**config.mk**
```make
export PLATFORM = ihp-sg13g2
export DESIGN_NAME = sd_card_responder
export DESIGN_NICKNAME = d
export VERILOG_FILES = /design/src/rtl/sd_card_responder.sv
export SDC_FILE = /design/constraint.sdc
export NUM_CORES = 1
export LEC_CHECK = 0
export BUFFER_PORTS_ARGS = -buffer_cell sg13g2_buf_2
export CORE_MARGIN = 25
export CORE_UTILIZATION = 35
export DETAILED_ROUTE_END_ITERATION = 10
export HOLD_SLACK_MARGIN = 0.06
export PLACE_DENSITY = 0.57
export SYNTH_ARGS = -nofsm -noshare
export SYNTH_HDL_FRONTEND = slang
export SYNTH_SLANG_ARGS = --single-unit
```
**constraint.sdc**
```tcl
create_clock -name clk -period 2.7 [get_ports clk]
set_input_delay 0.135 -clock clk [delete_from_list [all_inputs] [get_ports clk]]
set_output_delay 0.135 -clock clk [all_outputs]
set_load 0.005 [all_outputs]
```
**src/rtl/sd_card_responder.sv**
```systemverilog
// sd_card_responder
//   SPI-mode (mode 0) SD card target. It answers CMD0, CMD1 and CMD17.
//   CMD17 streams one 512-byte sector from a synchronous byte memory.
//   It stands in for a physical card in benches and loopback builds.
//
// Ports
//   clk, reset       system clock; synchronous active-high reset
//   spi_cs           host chip select, active low
//   spi_clk          host SCLK, mode 0 (sample rising, shift falling)
//   spi_di           MOSI
//   spi_do           MISO
//   mem_address      byte address into the sector memory
//   mem_data         memory read data, valid 1 clk after mem_address
//   initialized      high once CMD1 has answered 0x00
//   sector_count     number of CMD17 blocks fully sent (wraps)
module sd_card_responder #(
  parameter int INIT_POLLS = 2,
  parameter int DATA_GAP   = 1
) (
  input  logic        clk,
  input  logic        reset,
  input  logic        spi_cs,
  input  logic        spi_clk,
  input  logic        spi_di,
  output logic        spi_do,
  output logic [23:0] mem_address,
  input  logic [7:0]  mem_data,
  output logic        initialized,
  output logic [7:0]  sector_count
);

  typedef enum logic [2:0] {
    RX_CMD, NCR, R1, GAP, TOKEN, DATA, CRC1, CRC2
  } tx_state_t;

  typedef struct packed {
    logic [5:0]  idx;
    logic [31:0] arg;
  } cmd_frame_t;

  // ---------------------------------------------------------------
  // Pin synchronizers and SCLK edge detect
  // ---------------------------------------------------------------
  logic [1:0] cs_sync, sclk_sync, di_sync;
  logic       sclk_q;
  logic       cs_s, sclk_s, di_s;
  logic       sclk_rise, sclk_fall;

  always_ff @(posedge clk) begin
    if (reset) begin
      cs_sync   <= 2'b11;
      sclk_sync <= 2'b00;
      di_sync   <= 2'b11;
      sclk_q    <= 1'b0;
    end else begin
      cs_sync   <= {cs_sync[0], spi_cs};
      sclk_sync <= {sclk_sync[0], spi_clk};
      di_sync   <= {di_sync[0], spi_di};
      sclk_q    <= sclk_sync[1];
    end
  end

  assign cs_s   = cs_sync[1];
  assign sclk_s = sclk_sync[1];
  assign di_s   = di_sync[1];

  // Edges only count while selected, so a byte that completes on the
  // same clk that CS rises is dropped.
  assign sclk_rise = ~cs_s &  sclk_s & ~sclk_q;
  assign sclk_fall = ~cs_s & ~sclk_s &  sclk_q;

  // ---------------------------------------------------------------
  // Bit level rx/tx
  // ---------------------------------------------------------------
  tx_state_t  state, state_nxt;
  logic [2:0] bit_count;
  logic [7:0] rx_shift, rx_byte;
  logic [7:0] tx_shift, tx_load;
  logic       byte_done;

  assign rx_byte   = {rx_shift[6:0], di_s};
  assign byte_done = sclk_rise & (bit_count == 3'd7);

  always_ff @(posedge clk) begin
    if (reset) begin
      bit_count <= 3'd0;
      rx_shift  <= 8'h00;
      tx_shift  <= 8'hff;
      spi_do    <= 1'b1;
    end else if (cs_s) begin
      bit_count <= 3'd0;
      tx_shift  <= 8'hff;
      spi_do    <= 1'b1;
    end else begin
      if (sclk_rise) begin
        rx_shift  <= rx_byte;
        bit_count <= bit_count + 3'd1;
      end
      // The next byte's MSB goes out at once. The falling edge that
      // follows re-presents the same bit, because tx_shift still holds it
      // in bit 7. It shifts only after that.
      if (byte_done) begin
        tx_shift <= tx_load;
        spi_do   <= tx_load[7];
      end else if (sclk_fall) begin
        spi_do   <= tx_shift[7];
        tx_shift <= {tx_shift[6:0], 1'b1};
      end
    end
  end

  // ---------------------------------------------------------------
  // Command frame capture (only while idle in RX_CMD)
  // ---------------------------------------------------------------
  logic [2:0] frame_cnt;
  cmd_frame_t frame;
  logic       frame_done;

  assign frame_done = byte_done & (state == RX_CMD) & (frame_cnt == 3'd5);

  always_ff @(posedge clk) begin
    if (reset) begin
      frame_cnt <= 3'd0;
      frame     <= '0;
    end else if (cs_s) begin
      frame_cnt <= 3'd0;
    end else if (byte_done && state == RX_CMD) begin
      if (frame_cnt == 3'd0) begin
        if (rx_byte[7:6] == 2'b01) begin
          frame.idx <= rx_byte[5:0];
          frame_cnt <= 3'd1;
        end
      end else if (frame_cnt == 3'd5) begin
        frame_cnt <= 3'd0;             // CRC byte, not checked
      end else begin
        frame.arg <= {frame.arg[23:0], rx_byte};
        frame_cnt <= frame_cnt + 3'd1;
      end
    end
  end

  // ---------------------------------------------------------------
  // Card state and R1 decision (taken when the CRC byte lands)
  // ---------------------------------------------------------------
  logic       in_idle;
  logic [7:0] polls;
  logic [7:0] r1_new, r1_q;
  logic       data_new, data_q;
  logic [23:0] base_q;

  always_comb begin
    r1_new   = {7'b0000010, in_idle};
    data_new = 1'b0;
    case (frame.idx)
      6'd0:  r1_new = 8'h01;
      6'd1:  r1_new = (polls != 8'd0) ? 8'h01 : 8'h00;
      6'd17: begin
        r1_new   = initialized ? 8'h00 : 8'h05;
        data_new = initialized;
      end
      default: ;
    endcase
  end

  // Not cleared by CS: the card stays initialized across deselects.
  always_ff @(posedge clk) begin
    if (reset) begin
      in_idle     <= 1'b1;
      initialized <= 1'b0;
      polls       <= 8'(INIT_POLLS);
      r1_q        <= 8'hff;
      data_q      <= 1'b0;
      base_q      <= 24'd0;
    end else if (frame_done) begin
      r1_q   <= r1_new;
      data_q <= data_new;
      base_q <= {frame.arg[23:9], 9'd0};
      case (frame.idx)
        6'd0: begin
          in_idle     <= 1'b1;
          initialized <= 1'b0;
          polls       <= 8'(INIT_POLLS);
        end
        6'd1: begin
          if (polls != 8'd0) begin
            polls <= polls - 8'd1;
          end else begin
            in_idle     <= 1'b0;
            initialized <= 1'b1;
          end
        end
        default: ;
      endcase
    end
  end

  // ---------------------------------------------------------------
  // Tx byte sequencer. The state names the byte currently on MISO.
  // On each byte completion, pick the next byte and state.
  // ---------------------------------------------------------------
  logic [7:0] gap_cnt;
  logic [8:0] byte_idx;
  logic       mem_set, mem_inc, sec_inc;

  always_ff @(posedge clk) begin
    if (reset || cs_s) state <= RX_CMD;
    else if (byte_done) state <= state_nxt;
  end

  always_comb begin
    state_nxt = state;
    tx_load   = 8'hff;
    mem_set   = 1'b0;
    mem_inc   = 1'b0;
    sec_inc   = 1'b0;
    if (byte_done) begin
      case (state)
        RX_CMD: if (frame_done) state_nxt = NCR;
        NCR: begin
          state_nxt = R1;
          tx_load   = r1_q;
        end
        R1: begin
          if (!data_q) begin
            state_nxt = RX_CMD;
          end else if (DATA_GAP > 0) begin
            state_nxt = GAP;
          end else begin
            state_nxt = TOKEN;
            tx_load   = 8'hfe;
            mem_set   = 1'b1;
          end
        end
        GAP: begin
          if (gap_cnt == 8'(DATA_GAP - 1)) begin
            state_nxt = TOKEN;
            tx_load   = 8'hfe;
            mem_set   = 1'b1;
          end
        end
        TOKEN: begin
          state_nxt = DATA;
          tx_load   = mem_data;
          mem_inc   = 1'b1;
        end
        DATA: begin
          if (byte_idx == 9'd511) begin
            state_nxt = CRC1;
          end else begin
            tx_load = mem_data;
            mem_inc = 1'b1;
          end
        end
        CRC1: state_nxt = CRC2;
        CRC2: begin
          state_nxt = RX_CMD;
          sec_inc   = 1'b1;
        end
        default: state_nxt = RX_CMD;
      endcase
    end
  end

  // The memory address is set when the token loads. Each data byte uses
  // it long after that, so a 1-clk read latency is always covered.
  always_ff @(posedge clk) begin
    if (reset) begin
      mem_address  <= 24'd0;
      sector_count <= 8'd0;
      gap_cnt      <= 8'd0;
      byte_idx     <= 9'd0;
    end else begin
      if (mem_set)
        mem_address <= base_q;
      else if (mem_inc)
        mem_address <= {mem_address[23:9], mem_address[8:0] + 9'd1};
      if (sec_inc)
        sector_count <= sector_count + 8'd1;
      if (byte_done) begin
        case (state)
          R1:    gap_cnt  <= 8'd0;
          GAP:   gap_cnt  <= gap_cnt + 8'd1;
          TOKEN: byte_idx <= 9'd0;
          DATA:  byte_idx <= byte_idx + 9'd1;
          default: ;
        endcase
      end
    end
  end

endmodule

```
==> flow_summary.ini, run 1 <==
[route]
ant_nets = 0
drtIter0Drc = 220
post_drt_wl_per_cell_um = 21.78
drt-vias-per-instance = 5.366
dr.pass1.iters = 4
vias = 5210
wl_mm = 21.15
drc = 0

[floorplanning]
std_cell_rows = 49
die-area_mm2 = 0.05673
initial_core_util_pct = 35.65
ios = 47
die_w_um = 238.2
tap_cells = 0
core_area_mm2 = 0.03476
fp.dieH_um = 238.2

[run_status]
violations = fanout limit
status = finished with violations

[sta]
maxSlewViolCount = 0
setup_tns_ns = 0
drv_fanout = 1
max_freq_ghz = 0.5718
period_minus_slack_ns = 1.749
whs_ns = 0.1089
period_share_pct = 64.77
worst_pin_slew_ns = 0.4322
setup_viol = 0
hold_viol_final = 0
relSlewSlack_pct = 82.76
skew_ns = 0.01007
rsz0062_at_grt = false

[worst_setup_path]
reg2reg_depth = 7
path_max_fanout = 8
cp.arrival_ns = 1.98
startpoint_type = flop
endpoint_kind = flop
reg2reg_from = bit_count[0]
cp.required_ns = 2.94
setup.worst_path.class = reg2reg
r2r_end = mem_address[20]
r2r_setup_slack_ns = 0.95

[clock_network]
cts_buffers = 49
clk_path_buf_depth = 3
cts-root-buf = buf_8
cts_num_sinks = 140
path_clk_slew_ns = 0.03
ctsResizeCount = 0
clk_latency_ns = 0.37
htree_levels = 5
tritoncts = built

[finish]
syn2layout_area_growth_pct = 23.19
drive_above_1_share_pct = 10.40
design_area_mm2 = 0.01527
instances_no_fill = 971
nets = 974
diodes = 0

[power]
comb_power_share_pct = 1.3
p_leak_nw = 1289
vdd_ir_drop_max_mv = 5.042
switching_share_pct = 14.88
p_int_w = 0.004566
share_seq_of_total_power_pct = 51.8
switchingPower_w = 0.0007982
p_per_area_mw_per_mm2 = 351.4
pwr-share-clk_pct = 46.9

[placement]
place_congestion = 0.4916
placed_cells = 900
hpwl_mm = 15.51
portBuffers = 46
post_dp_cell_area_mm2 = 0.01354

[yosys]
netlist_instances = 727
synth_cell_types = 34
ys_seq_area_share_pct = 55.34
syn_avg_cell_area_um2 = 17.05
syn_area_mm2 = 0.01239
ys_warn_count = 1
synth_seq_cells = 140

[hold_path]
hold_class = in2reg
whs_path_depth = 4
hold_start = mem_data[7]
holdPathEnd = spi_do

[job]
cap_violations = 0

[global_routing]
grt_pass1_wl_mm = 34.55
antenna_found_initial = 0
overflow = 0
grt_pass1_vias = 5576
grt_max_degree = 17
grt_use_total_pct = 5.039
==> layout make-up <==
cell class | instances | area, um^2
Fill cell | 2122 | 19490
Sequential cell | 140 | 6858
Multi-Input combinational cell | 516 | 4855
Clock buffer | 49 | 1504
Tie cell | 140 | 1016
Timing Repair Buffer | 96 | 870.9
Inverter | 18 | 97.98
Clock inverter | 12 | 65.32
==> kinds of logic (layout without fill, tap and decap cells) <==
| family | after synthesis | count (layout) | synth area share [%] |
|---|---|---|---|
| muxes | 11 | 11 | 1.610 |
| DFF | 140 | 140 | 55.34 |
| buffers and inverters | 70 | 175 | 5.431 |
| and+or+nand+nor | 343 | 343 | 23.83 |
| AOI/OAI and AO/OA | 132 | 132 | 10.22 |
| other | 1 | 140 | 0.05856 |
| xor gates and xnor gates | 30 | 30 | 3.513 |
==> cells in the final DEF, fill, tap and decap left out, types with 12 or more instances in the layout <==
cell / n
nand3_1: 21
a21oi_1: 81
o21ai_1: 29
buf_8: 33
buf_2: 46
buf_16: 16
nor2_1: 51
xnor2_1: 15
buf_1: 40
nand4_1: 15
a21o_1: 12
xor2_1: 15
tiehi: 140
nor2b_1: 12
nor4_1: 12
inv_1: 30
dfrbpq_1: 140
nand2_1: 150
and2_1: 20
==> synth_stat cells <==
cell      number  area [um^2]
nand4_1       15        163.3
xor2_1        15        217.7
a21oi_1       81        734.8
o21ai_1       29        263.1
inv_1         18        97.98
and2_1        20        181.4
nor2b_1       12        108.9
xnor2_1       15        217.7
tiehi          1        7.258
nor4_2         3        65.32
nand3b_1       8        101.6
nand3_1       21        190.5
buf_2         14        127.0
a22oi_1        8        86.79
a21o_1        12        152.4
nor3_2         2        32.66
nand2_2        1        10.89
buf_8          6        141.5
nor2_1        51        370.1
a221oi_1       2        29.03
nor3_1        10        90.72
or3_1          5        63.50
buf_4          5        72.58
buf_16         1        45.36
and4_1         8        116.1
and3_1         2        25.40
nor4_1        12        130.6
or4_1          1        14.52
buf_1         26        188.7
or2_1         11        99.79
nand2b_1      11        99.79
nand2_1      150         1089
mux2_1        11        199.6
dfrbpq_1     140         6858
==> worst max-delay path: stages, from the launching register on <==
cell and delay [ns]:
dfrbpq_1 0.24, nand4_1 0.32, nor3_2 0.30, nand3_1 0.23, buf_1 0.21, buf_1 0.18
nand2_1 0.07, a21oi_1 0.06
==> timing repair <==
item,4_1_cts,5_1_grt
setup buffers,0,0
setup endpoints to repair,0,0
endpoints found under the hold margin,9,0
hold buffers,10,0
==> through the flow <==
| stage | setup WS (ns) | total power (W) | utilization, % |
|---|---|---|---|
| after global routing | 0.7343 | 0.005521 | 43.92 |
| final | 0.9513 | 0.005365 | 43.92 |
| after global placement | 0.9495 | 0.002862 | 38.94 |
| after CTS | 0.8965 | 0.005402 | 43.92 |
| after floorplan | 1.381 | 0.002846 | - |
| after detailed placement | 0.9106 | 0.002862 | 38.94 |
==> power by group through the flow <==
stage               Combinational (W)  Clock (W)  Sequential (W)
finish                      0.0000696    0.00251         0.00278
global route                0.0000804    0.00266         0.00278
CTS                         0.0000677    0.00255         0.00278
detailed placement          0.0000586          0         0.00280
global placement            0.0000587          0         0.00280
floorplan                   0.0000436          0         0.00280
==> routing by layer <==
layer | global-route usage, % | wire, um | up-vias
Metal1 | - | - | 2899
Metal2 | 12.35 | 11390 | 2287
Metal3 | 8.219 | 9680 | 24
Metal4 | 0 | 76 | 0
Metal5 | 0 | 0 | -
==> state kept, by name, summed over array words and instances, names as in the netlist <==
| register | cells |
|---|---|
| base_q | 15 |
| bit_count | 3 |
| byte_idx | 9 |
| cs_sync | 2 |
| data_q | 1 |
| di_sync | 2 |
| frame | 30 |
| frame_cnt | 3 |
| gap_cnt | 8 |
| in_idle | 1 |
| initialized | 1 |
| mem_address | 24 |
| polls | 8 |
| r1_q | 3 |
| rx_shift | 7 |
| sclk_q | 1 |
| sclk_sync | 2 |
| sector_count | 8 |
| spi_do | 1 |
| state | 3 |
| tx_shift | 8 |
==> worst max-delay path by stage <==
stage / start / end / cells after the start
finish: bit_count[0] / mem_address[20] / 7
global placement: bit_count[0] / mem_address[10] / 7
detailed placement: bit_count[0] / mem_address[20] / 7
CTS: bit_count[0] / mem_address[20] / 7
global route: bit_count[0] / mem_address[20] / 7
floorplan: bit_count[0] / gap_cnt[7] / 6
No activity file was read; power rests on OpenSTA's default activity.
==> run 2: changes to the inputs <==
- clock period: 2.7 -> 1.8 ns (I/O delays scaled with it)
==> run 2 against run 1 <==
The run still ends with fanout limit unresolved. Hold slack lost 0.048 ns. Sequential share of layout area shrank 0.32 points. Clock skew grew 0.0050 ns. Final cell count grew 1.5%. Critical path depth shrank 1. Die area is the same. Sequential power grew 50%. Design area grew 0.73%.
==> flow_summary.ini, run 2 (same netlist as run 1, synthesis figures left out) <==
[sta]
hold_viol_final = 0
relSlewSlack_pct = 85.93
rsz0062_at_grt = false
worst_pin_slew_ns = 0.3528
period_minus_slack_ns = 1.563
period_share_pct = 86.82
setup_viol = 0
setup_tns_ns = 0
skew_ns = 0.01503
drv_fanout = 1
max_freq_ghz = 0.6399
maxSlewViolCount = 0

[global_routing]
overflow = 0
grt_max_degree = 17
antenna_found_initial = 0
grt_pass1_wl_mm = 34.75
grt_pass1_vias = 5736
grt_use_total_pct = 5.046

[route]
drt-vias-per-instance = 5.381
drc = 0
dr.pass1.iters = 4
wl_mm = 21.04
drtIter0Drc = 187
vias = 5306
post_drt_wl_per_cell_um = 21.33
ant_nets = 0

[finish]
final_common_cell = nand2_1
n_fill_cell = 2101
design_area_mm2 = 0.01538
top_regs = frame (30), mem_address (24), base_q (15)
largest_reg_flops = 30
diodes = 0
layout_common_cells = 150 x nand2_1, 140 x dfrbpq_1, 140 x tiehi
syn2layout_area_growth_pct = 24.08
drive_above_1_share_pct = 10.34
nets = 989
regArea_mm2 = 0.006858
multi_input_area_mm2 = 0.004855
largest_register = frame

[power]
pwr-share-clk_pct = 46.9
switchingPower_w = 0.001208
comb_power_share_pct = 1.3
p_leak_nw = 1289
p_int_w = 0.006851
vdd_ir_drop_max_mv = 35.16
share_seq_of_total_power_pct = 51.8
power_w = 0.008060
switching_share_pct = 14.99
p_per_area_mw_per_mm2 = 524.1

[worst_setup_path]
crit_start = sclk_sync[1]
reg2reg_depth = 6
cp.arrival_ns = 1.81
reg2reg_from = sclk_sync[1]
path_cells = inv_1 -> nor4_2 -> nand4_1 -> buf_1 -> nand2_1 -> a21oi_1
critical_path.max_stage_delay_ns = 0.35
cp_slowest_cell = nand4_1
critPathCapture = frame[10]
setup.worst_path.class = reg2reg
cp.required_ns = 2.05
endpoint_kind = flop
startpoint_type = flop
r2r_end = frame[10]
path_max_fanout = 8
r2r_setup_slack_ns = 0.24

[placement]
hpwl_mm = 15.74
post_dp_cell_area_mm2 = 0.01365
place_congestion = 0.4871
portBuffers = 46

[clock_network]
clk_latency_ns = 0.38
cts_num_sinks = 140
cts-root-buf = buf_8
clk_path_buf_depth = 3
htree_levels = 5
tritoncts = built
cts_buffers = 49
path_clk_slew_ns = 0.03

[floorplanning]
ios = 47
tap_cells = 0
std_cell_rows = 49
core_area_mm2 = 0.03476
initial_core_util_pct = 35.65
die-area_mm2 = 0.05673
fp.dieH_um = 238.2
die_w_um = 238.2

[run_status]
violations = fanout limit
status = finished with violations

[hold_path]
hold_class = in2reg

[job]
cap_violations = 0
-- run 2: critical path: cells and delay by family (launching register included) --
kind                   cells  cell delay [ns]
AOI/OAI and AO/OA          1             0.06
buffers and inverters      2             0.40
DFF                        1             0.24
and+or+nand+nor            3             0.73
-- run 2: stage by stage --
stage	util (%)	cells	hold WS, ns	setup WS, ns
finish	44.24	986	0.06126	0.2373
global route	44.24	986	0.06712	0.04327
CTS	44.24	986	0.06764	0.2018
detailed placement	39.26	915	0.2499	0.2061
global placement	39.26	915	0.2505	0.2323
floorplan	-	866	0.1801	0.4807
-- run 2: worst min path at each step --
stage,startpoint,slack (ns),depth (start not counted),to
after floorplan,spi_clk,0.18,1,sclk_sync[0]
after global placement,spi_clk,0.25,2,sclk_sync[0]
after detailed placement,spi_clk,0.25,2,sclk_sync[0]
after CTS,mem_data[7],0.07,4,spi_do
after global routing,mem_data[7],0.07,4,spi_do
final,mem_data[7],0.06,4,spi_do
-- run 2: cell type report --
cell class | count | share of cell area, %
clock buffer | 49 | 9.781
clock inverter | 12 | 0.4247
inverter | 18 | 0.6371
multi-input combinational | 516 | 31.57
sequential | 140 | 44.60
tie | 140 | 6.607
timing repair buffer | 111 | 6.383
-- run 2: power by group through the flow --
stage                     Sequential [W]  Clock [W]  Combinational (W)
after global routing             0.00417    0.00398           0.000123
after detailed placement         0.00420          0          0.0000894
after floorplan                  0.00420          0          0.0000654
final                            0.00417    0.00378           0.000106
after global placement           0.00420          0          0.0000889
after CTS                        0.00417    0.00383           0.000103
-- run 2: timing repair --
item / CTS / global route
hold endpoints to repair: 11 / 0
resized for setup: 0 / 0
setup buffers: 0 / 0
hold buffers: 10 / 0
-- run 2: metal layers --
layer   vias to the layer above  track usage, %  routed length [um]
Metal1                     2924               -                   -
Metal2                     2338           12.02               11040
Metal3                       44           8.498                9708
Metal4                        0               0                 290
Metal5                        -               0                   0
==> run 3: changes to the inputs <==
- ABC_AREA: default -> 1
==> run 3 against run 2 <==
Clock power about the same. Non-clock buffer count up 4. First-iteration DRC count is 3.2% lower. The run still ends with fanout limit unresolved. Via count fell by 2.4%. Core utilization rose by 1.3 points. Register-to-register slack better by 0.02 ns. Sequential power barely moved. Sequential share of layout area is 0.96 points higher. Hold slack improved by 0.20 ns. Final cell count increased by 1.9%. Largest power group unchanged.
==> flow_summary.ini, run 3 <==
[run_status]
status = finished with violations
violations = fanout limit

[worst_setup_path]
endpoint_kind = flop
cp.arrival_ns = 1.78
startpoint_type = flop
crit_start = bit_count[0]
reg2reg_from = bit_count[0]
path_max_fanout = 5
cp.required_ns = 2.04
setup.worst_path.class = reg2reg

[sta]
worst_pin_slew_ns = 0.3642
skew_ns = 0.01121
period_minus_slack_ns = 1.543
relSlewSlack_pct = 85.48
setup_tns_ns = 0
hold_viol_final = 0
whs_ns = 0.2612
setup_viol = 0
rsz0062_at_grt = false
max_freq_ghz = 0.6480
drv_fanout = 1
period_share_pct = 85.73
maxSlewViolCount = 0

[global_routing]
antenna_found_initial = 0
grt_use_total_pct = 4.713
grt_max_degree = 17
grt_pass1_vias = 5342
overflow = 0
grt_pass1_wl_mm = 30.67

[route]
drtIter0Drc = 181
vias = 5178
wl_metal2_mm = 9.836
wl_metal3_mm = 8.795
dr.pass1.iters = 4
wl_mm = 18.84
post_drt_wl_per_cell_um = 18.74
wl_metal4_um = 205
drt-vias-per-instance = 5.152
ant_nets = 0
drc = 0

[power]
p_per_area_mw_per_mm2 = 534.8
p_leak_nw = 1202
vdd_ir_drop_max_mv = 10.43

[finish]
top_regs = frame (30), mem_address (24), base_q (15)
syn2layout_area_growth_pct = 28.55
nets = 1008
utilization_pct = 45.49
layout_common_cells = 140 x dfrbpq_1, 140 x tiehi, 118 x inv_1
diodes = 0
regArea_mm2 = 0.006858
multi_input_area_mm2 = 0.003948
largest_reg_flops = 30
drive_above_1_share_pct = 11.94
n_fill_cell = 2002
design_area_mm2 = 0.01506
largest_register = frame

[floorplanning]
die_w_um = 232.9
initial_core_util_pct = 35.39
std_cell_rows = 48
core_area_mm2 = 0.03309
die-area_mm2 = 0.05426
ios = 47
tap_cells = 0
fp.dieH_um = 232.9

[yosys]
netlist_instances = 726
synth_cell_types = 31
yosysTopAreaCell = dfrbpq_1
synth.area.top_cells = dfrbpq_1 59%, a21oi_1 8.1%, o21ai_1 7.2%
synth_seq_cells = 140
yosysMostFrequentCell = dfrbpq_1
ys_warn_count = 1
syn_avg_cell_area_um2 = 16.13
syn_area_mm2 = 0.01171
synth_flop_cell = dfrbpq_1
synth_commonest_cells = 140 x dfrbpq_1, 106 x inv_1, 104 x a21oi_1, 93 x o21ai_1, 61 x nand2_1
yosysTopAreaCellShare_pct = 58.56
ys_seq_area_share_pct = 58.56

[clock_network]
path_clk_slew_ns = 0.02
htree_levels = 5
cts_buffers = 49
cts_num_sinks = 140
clk_latency_ns = 0.37
cts-root-buf = buf_8
tritoncts = built
ctsResizeCount = 0
clk_path_buf_depth = 3

[placement]
hpwl_mm = 14.05
place_congestion = 0.4925
post_dp_cell_area_mm2 = 0.01329
portBuffers = 46

[job]
cap_violations = 0

[hold_path]
hold_start = spi_di
hold_class = in2reg
-- run 3: changes by cell type in the layout (fill, tap and decap cells not counted), moves of 10 or more --
| cell | change |
|---|---|
| nand2_1 | -89 |
| inv_1 | +88 |
| o21ai_1 | +64 |
| a21oi_1 | +23 |
| nor3_1 | +23 |
| and2_1 | -19 |
| xor2_1 | -14 |
| mux2_1 | -11 |
| nand4_1 | -11 |
| or2_1 | -11 |
| xnor2_1 | -10 |
-- run 3: cells by family (layout without fill, tap and decap cells) --
logic type	count (synthesis)	count (layout)	synth area share, %
simple gates	221	221	16.02
buf+inv	146	286	7.669
compound gates	212	212	16.95
flops	140	140	58.56
xor+xnor	6	6	0.7436
other cells	1	140	0.06197
-- run 3: per-stage QoR --
stage	total power, W	std cells	setup slack, ns
global placement	0.004308	932	0.2432
finish	0.008052	1005	0.2568
CTS	0.008110	1005	0.2071
global route	0.008282	1005	0.01647
floorplan	0.004276	865	0.5162
detailed placement	0.004307	932	0.2160
-- run 3: path summary, 6_finish.rpt --
path | endpoint | slack (ns) | cells past startpoint
max | sector_count[7] | 0.26 | 10
min | di_sync[0] | 0.26 | 3
max reg2reg | sector_count[7] | 0.26 | 10
min reg2reg | sclk_sync[1] | 0.27 | 1
-- run 3: layout make-up --
type	instances	share of cell area, %
Sequential cell	140	45.55
Multi-Input combinational cell	439	26.22
Clock buffer	49	9.990
Timing Repair Buffer	115	7.026
Tie cell	140	6.749
Inverter	110	4.025
Clock inverter	12	0.4338
-- run 3: repair_timing --
| item | 4_1_cts | 5_1_grt |
|---|---|---|
| setup buffers | 0 | 0 |
| endpoints found under the hold margin | 14 | 0 |
| hold buffers | 12 | 0 |
-- run 3: per-layer routing --
layer | up-vias | global-route usage, % | share of wire, %
Metal1 | 2930 | - | -
Metal3 | 39 | 8.131 | 47
Metal4 | 0 | 0 | 1.1
Metal5 | - | 0 | 0
Metal2 | 2209 | 10.99 | 52
-- run 3: power breakdown --
part / internal [W] / switching, W / total (W)
clock network: 0.00265 / 0.00111 / 0.00376
logic: 0.0000377 / 0.0000815 / 0.000119
registers: 0.00417 / 0.00000255 / 0.00417
-- run 3: critical path, cell delays in order (launching register included) --
cell and delay, ns:
dfrbpq_1 0.21, nand3_1 0.13, nand2b_2 0.18, nor2_1 0.16, nand2b_1 0.15, nor3_2 0.13
nand2_1 0.10, nor2b_2 0.08, nand2_1 0.09, xor2_1 0.11, nor2_1 0.06
